[config.mk]
export PLATFORM = ihp-sg13g2
export DESIGN_NAME = bus_router_flat
export DESIGN_NICKNAME = d
export VERILOG_FILES = /design/src/rtl/bus_router_if.sv /design/src/rtl/bus_router.sv /design/src/flat_wrapper.sv
export SDC_FILE = /design/constraint.sdc
export NUM_CORES = 1
export LEC_CHECK = 0
export BUFFER_PORTS_ARGS = -buffer_cell sg13g2_buf_2
export CAP_MARGIN = 25
export CORE_MARGIN = 35
export CORE_UTILIZATION = 30
export CTS_CLUSTER_SIZE = 5
export DETAILED_ROUTE_END_ITERATION = 10
export HOLD_SLACK_MARGIN = 0.02
export PLACE_DENSITY = 0.43
export SYNTH_ARGS = -nofsm -noshare
export SYNTH_HDL_FRONTEND = slang
export SYNTH_SLANG_ARGS = --single-unit
[constraint.sdc]
create_clock -name i_clk -period 8.2 [get_ports i_clk]
set_input_delay 2.05 -clock i_clk [delete_from_list [all_inputs] [get_ports i_clk]]
set_output_delay 2.05 -clock i_clk [all_outputs]
set_load 0.005 [all_outputs]
[src/rtl/bus_router_if.sv]
// Bus-side bundle for bus_router: source data, per-bus enables, pulldown masks and link enables in;
// registered bus values and status flags out.
interface bus_router_if #(
    parameter int unsigned DATA_W  = 8,
    parameter int unsigned NUM_SRC = 8,
    parameter int unsigned NUM_BUS = 4
);
    logic [NUM_SRC*DATA_W-1:0]  i_src_data;
    logic [NUM_BUS*NUM_SRC-1:0] i_src_en;
    logic [NUM_BUS*DATA_W-1:0]  i_zero_mask;
    logic [NUM_BUS-1:0]         i_link_en;
    logic [NUM_BUS*DATA_W-1:0]  o_bus;
    logic [NUM_BUS-1:0]         o_driven;
    logic [NUM_BUS-1:0]         o_contention;
    logic [15:0]                o_contention_count;

    modport master (
        output i_src_data, i_src_en, i_zero_mask, i_link_en,
        input  o_bus, o_driven, o_contention, o_contention_count
    );

    modport slave (
        input  i_src_data, i_src_en, i_zero_mask, i_link_en,
        output o_bus, o_driven, o_contention, o_contention_count
    );
endinterface

[src/rtl/bus_router.sv]
// Registered NMOS-style bus router: resolves NUM_SRC sources onto NUM_BUS buses with precharge,
// charge-hold, open-drain zero masks, a pass link from bus LINK_SRC and contention reporting.
module bus_router #(
    parameter int unsigned DATA_W      = 8,
    parameter int unsigned NUM_SRC     = 8,
    parameter int unsigned NUM_BUS     = 4,
    parameter int unsigned LINK_SRC    = 1,
    parameter int unsigned HOLD_CYCLES = 2,
    parameter int unsigned MODE        = 0
) (
    input logic         i_clk,
    input logic         i_reset,
    bus_router_if.slave bif_io
);

    localparam int HW = (HOLD_CYCLES > 0) ? $clog2(HOLD_CYCLES + 1) : 1;
    localparam logic [HW-1:0] HOLD_MAX = HW'(HOLD_CYCLES);

    typedef struct packed {
        logic              driven;
        logic              contend;
        logic [DATA_W-1:0] val;
    } res_t;

    // The link occupies the last driver slot, so it loses every priority tie.
    function automatic res_t resolve(input logic [NUM_SRC-1:0]        en,
                                     input logic [NUM_SRC*DATA_W-1:0] data,
                                     input logic                      link_on,
                                     input logic [DATA_W-1:0]         link_val);
        res_t              r;
        logic [NUM_SRC:0]  on_all;
        logic [DATA_W-1:0] val_all [NUM_SRC+1];
        logic [DATA_W-1:0] first;
        logic              have;
        on_all = {link_on, en};
        for (int s = 0; s < int'(NUM_SRC); s++) begin
            val_all[s] = data[s*DATA_W +: DATA_W];
        end
        val_all[NUM_SRC] = link_val;
        r.driven  = 1'b0;
        r.contend = 1'b0;
        r.val     = (MODE == 1) ? '1 : '0;
        first     = '0;
        have      = 1'b0;
        for (int s = 0; s <= int'(NUM_SRC); s++) begin
            if (on_all[s]) begin
                if (!have) begin
                    first = val_all[s];
                    have  = 1'b1;
                    if (MODE == 0) r.val = val_all[s];
                end else if (val_all[s] != first) begin
                    r.contend = 1'b1;
                end
                if (MODE == 1) r.val = r.val & val_all[s];
            end
        end
        r.driven = have;
        return r;
    endfunction

    logic [DATA_W-1:0]  bus_q  [NUM_BUS];
    logic [DATA_W-1:0]  bus_d  [NUM_BUS];
    logic [HW-1:0]      hold_q [NUM_BUS];
    logic [HW-1:0]      hold_d [NUM_BUS];
    logic [NUM_BUS-1:0] driven_q, driven_d;
    logic [NUM_BUS-1:0] cont_q, cont_d;
    logic [15:0]        cnt_q, cnt_d;

    res_t              link_res;
    logic [DATA_W-1:0] link_val;
    res_t              res [NUM_BUS];
    logic [DATA_W-1:0] zm;

    always_comb begin
        link_res = resolve(bif_io.i_src_en[LINK_SRC*NUM_SRC +: NUM_SRC], bif_io.i_src_data,
                           1'b0, '0);
        link_val = link_res.val & ~bif_io.i_zero_mask[LINK_SRC*DATA_W +: DATA_W];
    end

    always_comb begin
        zm       = '0;
        driven_d = '0;
        cont_d   = '0;
        for (int b = 0; b < int'(NUM_BUS); b++) begin
            res[b] = resolve(bif_io.i_src_en[b*NUM_SRC +: NUM_SRC], bif_io.i_src_data,
                             (b != int'(LINK_SRC)) && bif_io.i_link_en[b] && link_res.driven,
                             link_val);
            zm = bif_io.i_zero_mask[b*DATA_W +: DATA_W];
            // Pulldown applies to driven, held and precharged values alike.
            if (res[b].driven) begin
                bus_d[b]  = res[b].val & ~zm;
                hold_d[b] = '0;
            end else if (hold_q[b] < HOLD_MAX) begin
                bus_d[b]  = bus_q[b] & ~zm;
                hold_d[b] = hold_q[b] + HW'(1);
            end else begin
                bus_d[b]  = ~zm;
                hold_d[b] = HOLD_MAX;
            end
            driven_d[b] = res[b].driven;
            cont_d[b]   = res[b].contend;
        end
        cnt_d = ((|cont_d) && (cnt_q != 16'hFFFF)) ? cnt_q + 16'd1 : cnt_q;
    end

    always_ff @(posedge i_clk) begin
        if (i_reset) begin
            for (int b = 0; b < int'(NUM_BUS); b++) begin
                bus_q[b]  <= '1;
                hold_q[b] <= HOLD_MAX;
            end
            driven_q <= '0;
            cont_q   <= '0;
            cnt_q    <= '0;
        end else begin
            for (int b = 0; b < int'(NUM_BUS); b++) begin
                bus_q[b]  <= bus_d[b];
                hold_q[b] <= hold_d[b];
            end
            driven_q <= driven_d;
            cont_q   <= cont_d;
            cnt_q    <= cnt_d;
        end
    end

    always_comb begin
        bif_io.o_bus = '0;
        for (int b = 0; b < int'(NUM_BUS); b++) begin
            bif_io.o_bus[b*DATA_W +: DATA_W] = bus_q[b];
        end
    end

    assign bif_io.o_driven           = driven_q;
    assign bif_io.o_contention       = cont_q;
    assign bif_io.o_contention_count = cnt_q;

endmodule

[src/flat_wrapper.sv]
// flat-port wrapper written by rule: the top's interface ports become plain ports
module bus_router_flat 
#(
    parameter int unsigned DATA_W      = 8,
    parameter int unsigned NUM_SRC     = 8,
    parameter int unsigned NUM_BUS     = 4,
    parameter int unsigned LINK_SRC    = 1,
    parameter int unsigned HOLD_CYCLES = 2,
    parameter int unsigned MODE        = 0
)
  (i_clk, i_reset, bif_io_i_src_data, bif_io_i_src_en, bif_io_i_zero_mask, bif_io_i_link_en, bif_io_o_bus, bif_io_o_driven, bif_io_o_contention, bif_io_o_contention_count);
  bus_router_if #(.DATA_W(DATA_W), .NUM_SRC(NUM_SRC), .NUM_BUS(NUM_BUS)) bif_io_i ();
  input logic i_clk;
  input logic i_reset;
  input wire logic [$bits(bif_io_i.i_src_data)-1:0] bif_io_i_src_data;
  input wire logic [$bits(bif_io_i.i_src_en)-1:0] bif_io_i_src_en;
  input wire logic [$bits(bif_io_i.i_zero_mask)-1:0] bif_io_i_zero_mask;
  input wire logic [$bits(bif_io_i.i_link_en)-1:0] bif_io_i_link_en;
  output wire logic [$bits(bif_io_i.o_bus)-1:0] bif_io_o_bus;
  output wire logic [$bits(bif_io_i.o_driven)-1:0] bif_io_o_driven;
  output wire logic [$bits(bif_io_i.o_contention)-1:0] bif_io_o_contention;
  output wire logic [$bits(bif_io_i.o_contention_count)-1:0] bif_io_o_contention_count;
  assign bif_io_i.i_src_data = bif_io_i_src_data;
  assign bif_io_i.i_src_en = bif_io_i_src_en;
  assign bif_io_i.i_zero_mask = bif_io_i_zero_mask;
  assign bif_io_i.i_link_en = bif_io_i_link_en;
  assign bif_io_o_bus = bif_io_i.o_bus;
  assign bif_io_o_driven = bif_io_i.o_driven;
  assign bif_io_o_contention = bif_io_i.o_contention;
  assign bif_io_o_contention_count = bif_io_i.o_contention_count;
  bus_router #(.DATA_W(DATA_W), .NUM_SRC(NUM_SRC), .NUM_BUS(NUM_BUS), .LINK_SRC(LINK_SRC), .HOLD_CYCLES(HOLD_CYCLES), .MODE(MODE)) u_core (.i_clk(i_clk), .i_reset(i_reset), .bif_io(bif_io_i));
endmodule
After elaboration in Yosys (flattened, before gate mapping)
Memory sizes are Yosys's and may differ from the RTL's.
Cells that the tools add are included.
Widths: inputs -> output; s select.

word-level totals
  RAM bits = 40
  logic and storage cells = 311
  register bits after elaboration = 24
  memories = 2
  output and inout port bits = 56
  input port bits = 134

memories
  name           depth  bits a word  read ports  clocked after memory_dff  write ports  line              RTL
  u_core.bus_q   4      8            4           0                         4            bus_router.sv:61  logic [DATA_W-1:0] bus_q [NUM_BUS];
  u_core.hold_q  4      2            4           0                         4            bus_router.sv:63  logic [HW-1:0] hold_q [NUM_BUS];

operators by class
  mux-type cells = 240
  magnitude comparators = 4
  bitwise logic cells = 20
  equality and inequality tests = 32
  add/sub/neg operators = 5
  reduce and logical (&&, ||, !) cells = 5

operators with widths
  kind                   number
  $mux 8                 97
  $mux 9                 31
  $ne 8x8->1             31
  $mux 1                 100
  $and 8x8->8            8
  $not 8->8              4
  $mux 2                 12
  $add 16x1->16 const B  1
  $ne 16x16->1 const B   1
  $add 2x1->2 const B    4
  $lt 2x2->1 const B     4
  $or 1x1->1             8
  $logic_and 1x1->1      4
  $reduce_or 4->1        1

Depth between registers and ports, before layout
Gate-level depths: netlist of the first run.

  depth in word-level cells = 31
  depth in mapped cells = 18
  mapped depth without buffers = 11

Worst setup path after synthesis of the first run
OpenSTA, ideal clock, no wires.

  path kind = input to register
  start point = in bif_io_i_src_en[8]
  end point = reg u_core.cnt_q[10], in the netlist u_core.bif_io.o_contention_count[10]
  arrival time = 3900 ps
  required time = 8073 ps
  slack = 4172 ps
  stages = 17
  buffers on the path = 6
  cells stage by stage = buf_8 > nor4_2 > buf_8 > nand3b_1 > buf_2 > or2_1 > a21oi_1 > buf_4 > xor2_1 > nor4_1 > a21oi_1 > or4_1 > and2_1 > buf_2 > buf_4 > a221oi_1 > nand3_1

on the way
  longest elaborated chain between the ends = 25

RTL lines
  element               line                RTL
  start, declared       flat_wrapper.sv:16  input wire logic [$bits(bif_io_i.i_src_en)-1:0] bif_io_i_src_en;
  $mux 8                bus_router.sv:46    if (on_all[s]) begin
  $ne 8x8->1            bus_router.sv:51    end else if (val_all[s] != first) begin
  $mux 1                bus_router.sv:51
  $mux 1                bus_router.sv:47    if (!have) begin
  $mux 9                bus_router.sv:46
  $mux 1                bus_router.sv:51
  $mux 1                bus_router.sv:47
  $mux 9                bus_router.sv:46
  (+9 left out)         -
  $mux 1                bus_router.sv:51
  $mux 1                bus_router.sv:47
  $mux 9                bus_router.sv:46
  $mux 1                bus_router.sv:51
  $mux 1                bus_router.sv:47
  $mux 9                bus_router.sv:46
  $reduce_or 4->1 *     bus_router.sv:103   cnt_d = ((|cont_d) && (cnt_q != 16'hFFFF)) ? cnt_q + 16'd1 : cnt_q;
  $logic_and 1x1->1 *   bus_router.sv:103
  end signal, assigned  bus_router.sv:122   cnt_q <= cnt_d;
  end, declared         bus_router.sv:67    logic [15:0] cnt_q, cnt_d;

Every way passes the cells marked *; elsewhere a longest branch is shown, timed or not.
A chain may end at the register's enable or synchronous reset.

Worst setup path after layout of the first run
  start point = in bif_io_i_src_en[8]
  end point = reg u_core.cnt_q[13], in the netlist u_core.bif_io.o_contention_count[13]

The elaborated chain is that of the path after synthesis.

==> results of run 1 <==
[worst max-delay path, stage by stage]
cell and delay (ns):
buf_2 0.08, buf_1 0.17, buf_1 0.20, buf_1 0.19, buf_1 0.17, nor2b_1 0.14
a21o_1 0.14, and4_1 0.23, a21oi_1 0.41, xnor2_1 0.20, nor4_1 0.18, a21oi_1 0.13
nor4_2 0.25, nand2b_1 0.28, buf_1 0.20, buf_1 0.17, or4_1 0.21, and4_1 0.09
[cells in the mapped netlist, types with 58 or more instances]
master	instances	area [um2]
a21oi_1	142	1290
nand2_1	130	943
xnor2_1	129	1870
nand3_1	122	1110
buf_1	110	798
o21ai_1	102	925
buf_2	91	826
nand4_1	78	849
nor2_1	68	494
nor2b_1	67	608
dfrbpq_1	64	3140
inv_1	58	316
[layer usage]
| layer | share of wire [%] | routed length (um) | global-route usage [%] |
|---|---|---|---|
| Metal5 | 0.11 | 79 | 0 |
| Metal3 | 49 | 35600 | 14.9 |
| Metal4 | 3.3 | 2380 | 0.0113 |
| Metal2 | 47 | 34400 | 18.8 |
[placed cells by master, fill, tap and decap left out, drive strengths merged]
| cell | instances |
|---|---|
| nand2 | 130 |
| tiehi | 64 |
| nand2b | 21 |
| inv | 60 |
| nor4 | 61 |
| a221oi | 40 |
| nor2b | 68 |
| and3 | 32 |
| or2 | 17 |
| o21ai | 102 |
| nor2 | 69 |
| nand4 | 78 |
| xor2 | 50 |
| nor3 | 57 |
| a21oi | 147 |
| xnor2 | 129 |
| buf | 370 |
| dfrbpq | 64 |
| or4 | 10 |
| a21o | 57 |
| and2 | 43 |
| and4 | 10 |
| nand3b | 57 |
| or3 | 12 |
| mux2 | 1 |
| nand3 | 122 |
| a22oi | 39 |
[report_power, final]
| group | internal (mW) | switching, mW |
|---|---|---|
| Clock | 0.292 | 0.114 |
| Sequential | 0.435 | 0.00896 |
| Combinational | 0.145 | 0.225 |
[cell type report]
| type | instances | area share, % |
|---|---|---|
| Timing Repair Buffer | 353 | 13.3 |
| Sequential cell | 64 | 14.3 |
| Tie cell | 64 | 2.12 |
| Multi-Input combinational cell | 1352 | 65.3 |
| Inverter | 60 | 1.51 |
| Clock buffer | 17 | 3.43 |
[through the flow]
stage | cell area, um2 | worst slack, ns | hold WS (ns) | util [%] | instances
global route | 21900 | 2.70 | 0.264 | 32.6 | 1910
global placement | 21100 | 2.67 | 0.250 | 31.5 | 1893
floorplan | 21000 | 4.17 | 0.239 | - | 1806
detailed placement | 21100 | 2.63 | 0.251 | 31.5 | 1893
finish | 21900 | 2.90 | 0.257 | 32.6 | 1910
CTS | 21900 | 3.00 | 0.259 | 32.6 | 1910
[cell families (layout without fill, tap and decap cells)]
kind of cell,Yosys count,count (layout),synth area share (%)
other,1,64,0.0354
and+or+nand+nor,787,787,37.4
muxes,1,1,0.0884
DFF,64,64,15.3
xor gates and xnor gates,179,179,12.7
buffers and inverters,326,430,15.0
AOI/OAI and AO/OA,385,385,19.6
[state kept, by name, indices dropped and copies added (netlist names)]
name,count
u_core.bif_io.o_driven,4
u_core.bus_q,32
u_core.bif_io.o_contention,4
u_core.hold_q,8
u_core.bif_io.o_contention_count,16
[worst paths after layout]
kind,from,depth (start not counted),to
max reg2reg,u_core.bif_io.o_contention_count[1],11,u_core.bif_io.o_contention_count[6]
max,bif_io_i_src_en[8],18,u_core.bif_io.o_contention_count[13]
min reg2reg,u_core.hold_q[0][0],1,u_core.hold_q[0][0]
min,u_core.hold_q[0][0],1,u_core.hold_q[0][0]
==> out/metrics.csv, run 1 <==
stage,metric,value,unit
clock_network,H-tree Lvls,4,
finish,area growth from synthesis to layout,6.61,%
global_routing,vias in the first global route,12800,
timing,# setup viols final,0,
finish,area taken by multi-input logic gates,14300,um2
route,DR vias/cell,6.75,
finish,ant diodes,0,
floorplan,Initial Util,30.6,%
synthesis,Synth Register Bits,64,
timing,max-fanout violation count,1,
timing,Final Slew Violations,0,
global_routing,largest net degree at the start of global routing,17,
worst_setup_path,CP arrival,5.49,ns
worst_setup_path,crit path max fanout,8,
synthesis,mapped cell area,20500,um2
worst_setup_path,r2r setup slk,5.61,ns
floorplan,Die W,332,um
route,Avg WL per Cell,38.0,um
worst_setup_path,WS Path Type,input pin to flip-flop,
floorplan,# IOs,190,
route,DRC viols,0,
timing,Slew HR,68.4,%
route,drt total wl,72500,um
global_routing,Overflow after GRT,0,
clock_network,CTS tree,done,
place,IO Port Bufs,188,
synthesis,Ys Warns,1,
power_and_ir_drop,Static Leak,2880,nW
finish,register area,3140,um2
floorplan,Die Y,332,um
power_and_ir_drop,Tot Pwr,1.22,mW
worst_setup_path,Critical Path RT,8.39,ns
status,failing checks,fanout limit,
route,Vias,12900,
power_and_ir_drop,Max VDD drop,1.85,mV
clock_network,"Clk Latency, worst-skew pair",0.30,ns
clock_network,clock buffer depth,2,
timing,final hold violations,0,
global_routing,Total GRT Usage,8.36,%
timing,fin crit share,64.6,%
status,outcome,"finished, violations left",
finish,fill cell count,4716,
synthesis,"Seq/Total Area, Yosys",15.3,%
timing,Sum Neg Setup Slack,0,ns
synthesis,Mapped Cells,1743,
clock_network,Resized cells post-CTS,0,
synthesis,Mean Syn Cell Area,11.8,um2
finish,nets@finish,2046,
timing,Worst Clk Skew,0.00574,ns
place,DPL Wire Length,61300,um
run,max_cap viols,0,
route,antenna-violating nets left,0,
worst_hold_path,Hold Path Class,flip-flop to flip-flop,
clock_network,hold-fix buffers at CTS,0,
clock_network,total CTS buffers,17,
floorplan,row cnt,68,
timing,RSZ-0062 raised after global routing,false,
finish,fraction of layout cells with a size suffix above 1,12.0,%
clock_network,total setup buffers inserted after CTS,0,
timing,f_max,189,MHz
route,DR iter-0 viols,861,
synthesis,ys flop type,dfrbpq_1,
clock_network,# clock sinks,64,
clock_network,"CTS clk-pin slew, worst paths",0.03,ns
timing,actual slew at the worst max-slew pin,0.792,ns
place,Final Wtd Congestion,0.536,
power_and_ir_drop,power density over the cells,55.9,nW/um2
global_routing,initial antenna violation count,0,
floorplan,tap cells,0,
floorplan,core area,67100,um2
clock_network,clock root buffer,buf_8,
worst_setup_path,CP Capture Type,flip-flop,
synthesis,count of different cell masters after synthesis,39,
global_routing,first-pass GRT wire length,104000,um
route,DR pass1 iterations,5,
floorplan,total die area,110000,um2
worst_setup_path,crit start category,input pin,
timing,min Tclk post-route,5.30,ns
(Power assumes the default switching activity.)
==> inputs of run 2 (changes only) <==
Settings changed: ABC_AREA set to 1, PLACE_DENSITY 0.43 to 0.44.
Clock period 8.2 ns to 5.1 ns, I/O delays scaled along.
==> out/metrics.csv, run 2 <==
stage,metric,value,unit
route,DR pass1 iterations,4,
finish,"commonest non-fill, non-tap cells in the layout","nand2_1 (446), buf_2 (188), xnor2_1 (186), inv_1 (139), o21ai_1 (121)",
global_routing,first-pass GRT wire length,80500,um
floorplan,row cnt,61,
global_routing,largest net degree at the start of global routing,17,
timing,f_max,247,MHz
finish,most flop-heavy register,u_core.bus_q,
route,DRC viols,0,
timing,Final Slew Violations,0,
global_routing,Total GRT Usage,7.73,%
synthesis,Mapped Cells,1560,
clock_network,CTS tree,done,
clock_network,Resized cells post-CTS,0,
worst_setup_path,crit path cell chain,"buf_2, buf_1, nor2_2, buf_1, a21oi_1, nand2_1, a21oi_1, o21ai_1, a221oi_1, and2_1, xnor2_1, nand2_1, nor3_2, nand2_1, nand2_2, nand2_2, a21oi_2, nand3_1, buf_4, nand2_2, inv_2, nor2_1, nor2_1",
floorplan,Die Y,305,um
status,outcome,"finished, violations left",
route,drt total wl,56600,um
synthesis,"Seq/Total Area, Yosys",18.9,%
global_routing,vias in the first global route,10400,
status,failing checks,fanout limit,
route,Metal3 WL,26300,um
synthesis,area share of the largest cell type after synthesis,19.5,%
synthesis,mapped cell area,16600,um2
timing,RSZ-0062 raised after global routing,false,
route,Metal4 WL,1420,um
clock_network,hold-fix buffers at CTS,0,
run,max_cap viols,0,
finish,ant diodes,0,
place,Final Wtd Congestion,0.520,
synthesis,dominant cell type by area after synthesis,nand2_1,
power_and_ir_drop,Static Leak,2230,nW
timing,actual slew at the worst max-slew pin,0.400,ns
synthesis,Area contributors post-synth,"nand2_1 (20%), dfrbpq_1 (19%), xnor2_1 (16%)",
clock_network,clock root buffer,buf_8,
floorplan,total die area,93100,um2
finish,area growth from synthesis to layout,14.9,%
global_routing,Overflow after GRT,0,
finish,"commonest non-fill, non-tap cell in the layout",nand2_1,
route,wire length on Metal2,28700,um
timing,final hold violations,0,
finish,post-route cell area,19100,um2
timing,min Tclk post-route,4.05,ns
timing,Slew HR,84.0,%
power_and_ir_drop,Tot Pwr,1.86,mW
timing,Worst Clk Skew,0.00380,ns
clock_network,# clock sinks,64,
timing,Worst Hold Slack,0.256,ns
finish,fraction of layout cells with a size suffix above 1,14.6,%
clock_network,total setup buffers inserted after CTS,0,
route,Avg WL per Cell,31.6,um
power_and_ir_drop,Max VDD drop,2.50,mV
route,Vias,10400,
worst_setup_path,CP Capture Type,flip-flop,
clock_network,total CTS buffers,17,
floorplan,core area,54100,um2
clock_network,H-tree Lvls,4,
worst_setup_path,delay of the slowest critical-path stage,0.33,ns
clock_network,"CTS clk-pin slew, worst paths",0.03,ns
synthesis,Mean Syn Cell Area,10.6,um2
global_routing,initial antenna violation count,0,
finish,nets@finish,1928,
floorplan,Initial Util,30.6,%
synthesis,ys flop type,dfrbpq_1,
synthesis,Synth Register Bits,64,
floorplan,# IOs,190,
synthesis,top post-synthesis cells by count,"nand2_1 (446), xnor2_1 (186), inv_1 (139)",
synthesis,most frequent cell after synthesis,nand2_1,
finish,max reg flops,32,
timing,# setup viols final,0,
timing,max-fanout violation count,1,
place,DP Area,18300,um2
route,DR iter-0 viols,524,
worst_hold_path,Hold Path Class,flip-flop to flip-flop,
route,antenna-violating nets left,0,
worst_setup_path,CP arrival,4.22,ns
worst_setup_path,Critical Path RT,5.28,ns
synthesis,count of different cell masters after synthesis,34,
worst_setup_path,slowest CP cell,nand3_1,
floorplan,Die W,305,um
floorplan,tap cells,0,
worst_setup_path,crit path max fanout,8,
timing,fin crit share,79.3,%
route,DR vias/cell,5.78,
clock_network,"Clk Latency, worst-skew pair",0.29,ns
worst_setup_path,crit start category,input pin,
synthesis,Ys Warns,1,
place,IO Port Bufs,188,
timing,Sum Neg Setup Slack,0,ns
place,DPL Wire Length,49300,um
worst_setup_path,WS Path Type,input pin to flip-flop,
clock_network,clock buffer depth,2,
power_and_ir_drop,power density over the cells,97.8,nW/um2
-- run 2: per-layer routing --
metal	global-route usage, %	part of all wire (%)
Metal2	18.2	51
Metal3	13.0	46
Metal4	0	2.5
Metal5	0.132	0.45
-- run 2: logic make-up (layout without fill, tap and decap cells) --
| group | Yosys count | count (layout) | synth area share [%] |
|---|---|---|---|
| AND/OR/NAND/NOR | 812 | 812 | 39.5 |
| AO/OA/AOI/OAI | 253 | 253 | 14.5 |
| buffers and inverters | 233 | 402 | 9.81 |
| XOR/XNOR | 197 | 197 | 17.2 |
| flip-flops | 64 | 64 | 18.9 |
| other | 1 | 64 | 0.0438 |
-- run 2: final cells by class --
class	instances	area [um2]
Inverter	151	847
Tie cell	64	464
Multi-Input combinational cell	1262	11800
Sequential cell	64	3140
Timing Repair Buffer	234	2050
Fill cell	3857	35100
Clock buffer	17	749
-- run 2: critical path: cells and delay by family --
family | cells | cell delay, ns
buffers and inverters | 5 | 0.62
xor gates and xnor gates | 1 | 0.11
and+or+nand+nor | 12 | 1.27
AOI/OAI and AO/OA | 5 | 0.94
-- run 2: worst paths after layout --
kind	depth (start not counted)	slack, ns	start	endpoint
worst max-delay path	23	1.05	bif_io_i_src_en[0]	u_core.bif_io.o_contention_count[4]
worst min-delay path	1	0.26	u_core.hold_q[3][0]	u_core.hold_q[3][0]
worst max register to register	24	2.74	u_core.bif_io.o_contention_count[0]	u_core.bif_io.o_contention_count[4]
worst min register to register	1	0.26	u_core.hold_q[3][0]	u_core.hold_q[3][0]
-- run 2: power breakdown --
part | switching, mW | internal, mW
Combinational | 0.311 | 0.192
Sequential | 0.00956 | 0.693
Clock | 0.187 | 0.468
Total | 0.508 | 1.35
-- run 2: per-stage QoR --
step                std cells  setup WS (ns)  utilization (%)
finish                   1792           1.05             35.2
global route             1792          0.768             35.2
global placement         1775          0.783             33.8
CTS                      1792           1.06             35.2
floorplan                1623           1.96                -
detailed placement       1775          0.736             33.8
==> inputs of run 3 (changes only) <==
Settings changed: PLACE_DENSITY 0.44 to 0.46.
Clock period 5.1 ns to 3.4 ns, I/O delays scaled along.
==> out/metrics.csv, run 3 (synthesized netlist as in run 2, its figures left out) <==
stage,metric,value,unit
floorplan,total die area,93100,um2
power_and_ir_drop,Comb pwr share,27.7,%
global_routing,initial antenna violation count,0,
worst_setup_path,Critical Path RT,3.58,ns
floorplan,Die W,305,um
global_routing,largest net degree at the start of global routing,17,
finish,fraction of layout cells with a size suffix above 1,14.5,%
worst_setup_path,crit start category,input pin,
clock_network,# clock sinks,64,
timing,# setup viols final,0,
clock_network,clock buffer depth,2,
global_routing,vias in the first global route,10800,
clock_network,"CTS clk-pin slew, worst paths",0.03,ns
timing,actual slew at the worst max-slew pin,0.325,ns
global_routing,Total GRT Usage,7.77,%
power_and_ir_drop,power density over the cells,143,nW/um2
floorplan,core area,54100,um2
finish,area growth from synthesis to layout,18.7,%
worst_hold_path,Hold Path Class,flip-flop to flip-flop,
status,failing checks,fanout limit,
power_and_ir_drop,Static Leak,2190,nW
timing,final hold violations,0,
power_and_ir_drop,Sw Share,27.3,%
place,IO Port Bufs,188,
place,worst slack at placement,0.0367,ns
route,Avg WL per Cell,30.4,um
finish,ant diodes,0,
worst_setup_path,CP Capture Type,flip-flop,
route,drt total wl,56800,um
run,max_cap viols,0,
finish,most flop-heavy register,u_core.bus_q,
timing,Sum Neg Setup Slack,0,ns
place,Final Wtd Congestion,0.525,
clock_network,"Clk Latency, worst-skew pair",0.30,ns
floorplan,# IOs,190,
route,DR pass1 iterations,5,
clock_network,Resized cells post-CTS,0,
finish,"commonest non-fill, non-tap cells in the layout","nand2_1 (446), buf_2 (193), xnor2_1 (186), inv_1 (139), o21ai_1 (121)",
global_routing,first-pass GRT wire length,81400,um
route,antenna-violating nets left,0,
finish,"commonest non-fill, non-tap cell in the layout",nand2_1,
worst_setup_path,crit path max fanout,8,
worst_setup_path,CP arrival,3.31,ns
place,DPL Wire Length,49700,um
floorplan,Initial Util,30.6,%
power_and_ir_drop,Clk pwr share,35.0,%
route,DRC viols,0,
timing,Final Slew Violations,0,
finish,max reg flops,32,
power_and_ir_drop,Max VDD drop,8.15,mV
clock_network,total CTS buffers,17,
floorplan,Die Y,305,um
timing,fin crit share,91.9,%
status,outcome,"finished, violations left",
worst_setup_path,WS Path Type,input pin to flip-flop,
floorplan,row cnt,61,
clock_network,total setup buffers inserted after CTS,0,
power_and_ir_drop,P_int,2.05,mW
clock_network,clock root buffer,buf_8,
timing,f_max,320,MHz
timing,Slew HR,87.0,%
timing,RSZ-0062 raised after global routing,false,
clock_network,hold-fix buffers at CTS,0,
route,DR iter-0 viols,570,
timing,max-fanout violation count,1,
power_and_ir_drop,Net Sw Power,0.772,mW
timing,setup ws final,0.275,ns
power_and_ir_drop,sequential power share,37.3,%
clock_network,H-tree Lvls,4,
clock_network,CTS tree,done,
timing,Worst Clk Skew,0.0113,ns
route,Vias,10600,
global_routing,Overflow after GRT,0,
route,DR vias/cell,5.65,
timing,min Tclk post-route,3.12,ns
finish,nets@finish,2006,
floorplan,tap cells,0,
==> run 3: through the flow <==
stage | util (%) | area (um2) | hold WS [ns] | total power [mW] | instances
floorplan | - | 17000 | 0.238 | 1.56 | 1623
global placement | 35.0 | 18900 | 0.246 | 1.84 | 1853
detailed placement | 35.0 | 18900 | 0.251 | 1.84 | 1853
CTS | 36.4 | 19700 | 0.260 | 2.84 | 1870
global route | 36.4 | 19700 | 0.272 | 2.97 | 1870
finish | 36.4 | 19700 | 0.258 | 2.82 | 1870
==> run 3: cell type report <==
cell class | count | area (um2)
Clock buffer | 17 | 749
Tie cell | 64 | 464
Sequential cell | 64 | 3140
Timing Repair Buffer | 312 | 2670
Fill cell | 3841 | 34400
Multi-Input combinational cell | 1262 | 11800
Inverter | 151 | 847
==> run 3: final timing paths <==
check        depth (start not counted)  slack (ns)                              endpoint                           startpoint
max                                 24        0.28  u_core.bif_io.o_contention_count[10]                   bif_io_i_src_en[0]
min                                  1        0.26                   u_core.hold_q[1][0]                  u_core.hold_q[1][0]
max reg2reg                         24        1.06   u_core.bif_io.o_contention_count[4]  u_core.bif_io.o_contention_count[0]
min reg2reg                          1        0.26                   u_core.hold_q[1][0]                  u_core.hold_q[1][0]
==> run 3: per-layer routing <==
layer / track usage (%) / up-vias / routed length, um
Metal3: 13.5 / 213 / 27200
Metal4: 0 / 2 / 1510
Metal1: - / 5569 / -
Metal2: 18.0 / 4780 / 28000
Metal5: 0 / - / 3
==> run 3: worst max-delay path: stages <==
cell	delay [ns]
buf_2	0.11
buf_2	0.12
nand2_1	0.07
inv_1	0.04
a21oi_1	0.16
nand2_1	0.12
a21oi_1	0.16
nand2_1	0.13
a21oi_1	0.21
o21ai_1	0.18
xnor2_1	0.11
nand3_1	0.10
nor3_1	0.10
nand2_1	0.07
nand2_1	0.05
nand2_2	0.05
nand2_1	0.07
nand2_2	0.07
a21oi_2	0.07
nand3_1	0.09
buf_4	0.13
buf_8	0.09
a21oi_1	0.07
and2_1	0.09
==> run 3: power by group through the flow <==
stage	Combinational (mW)	Clock, mW	Sequential, mW
final	0.782	0.987	1.05
after detailed placement	0.779	0	1.06
after global routing	0.871	1.04	1.06
after global placement	0.776	0	1.06
after floorplan	0.502	0	1.06
after CTS	0.782	1.00	1.05
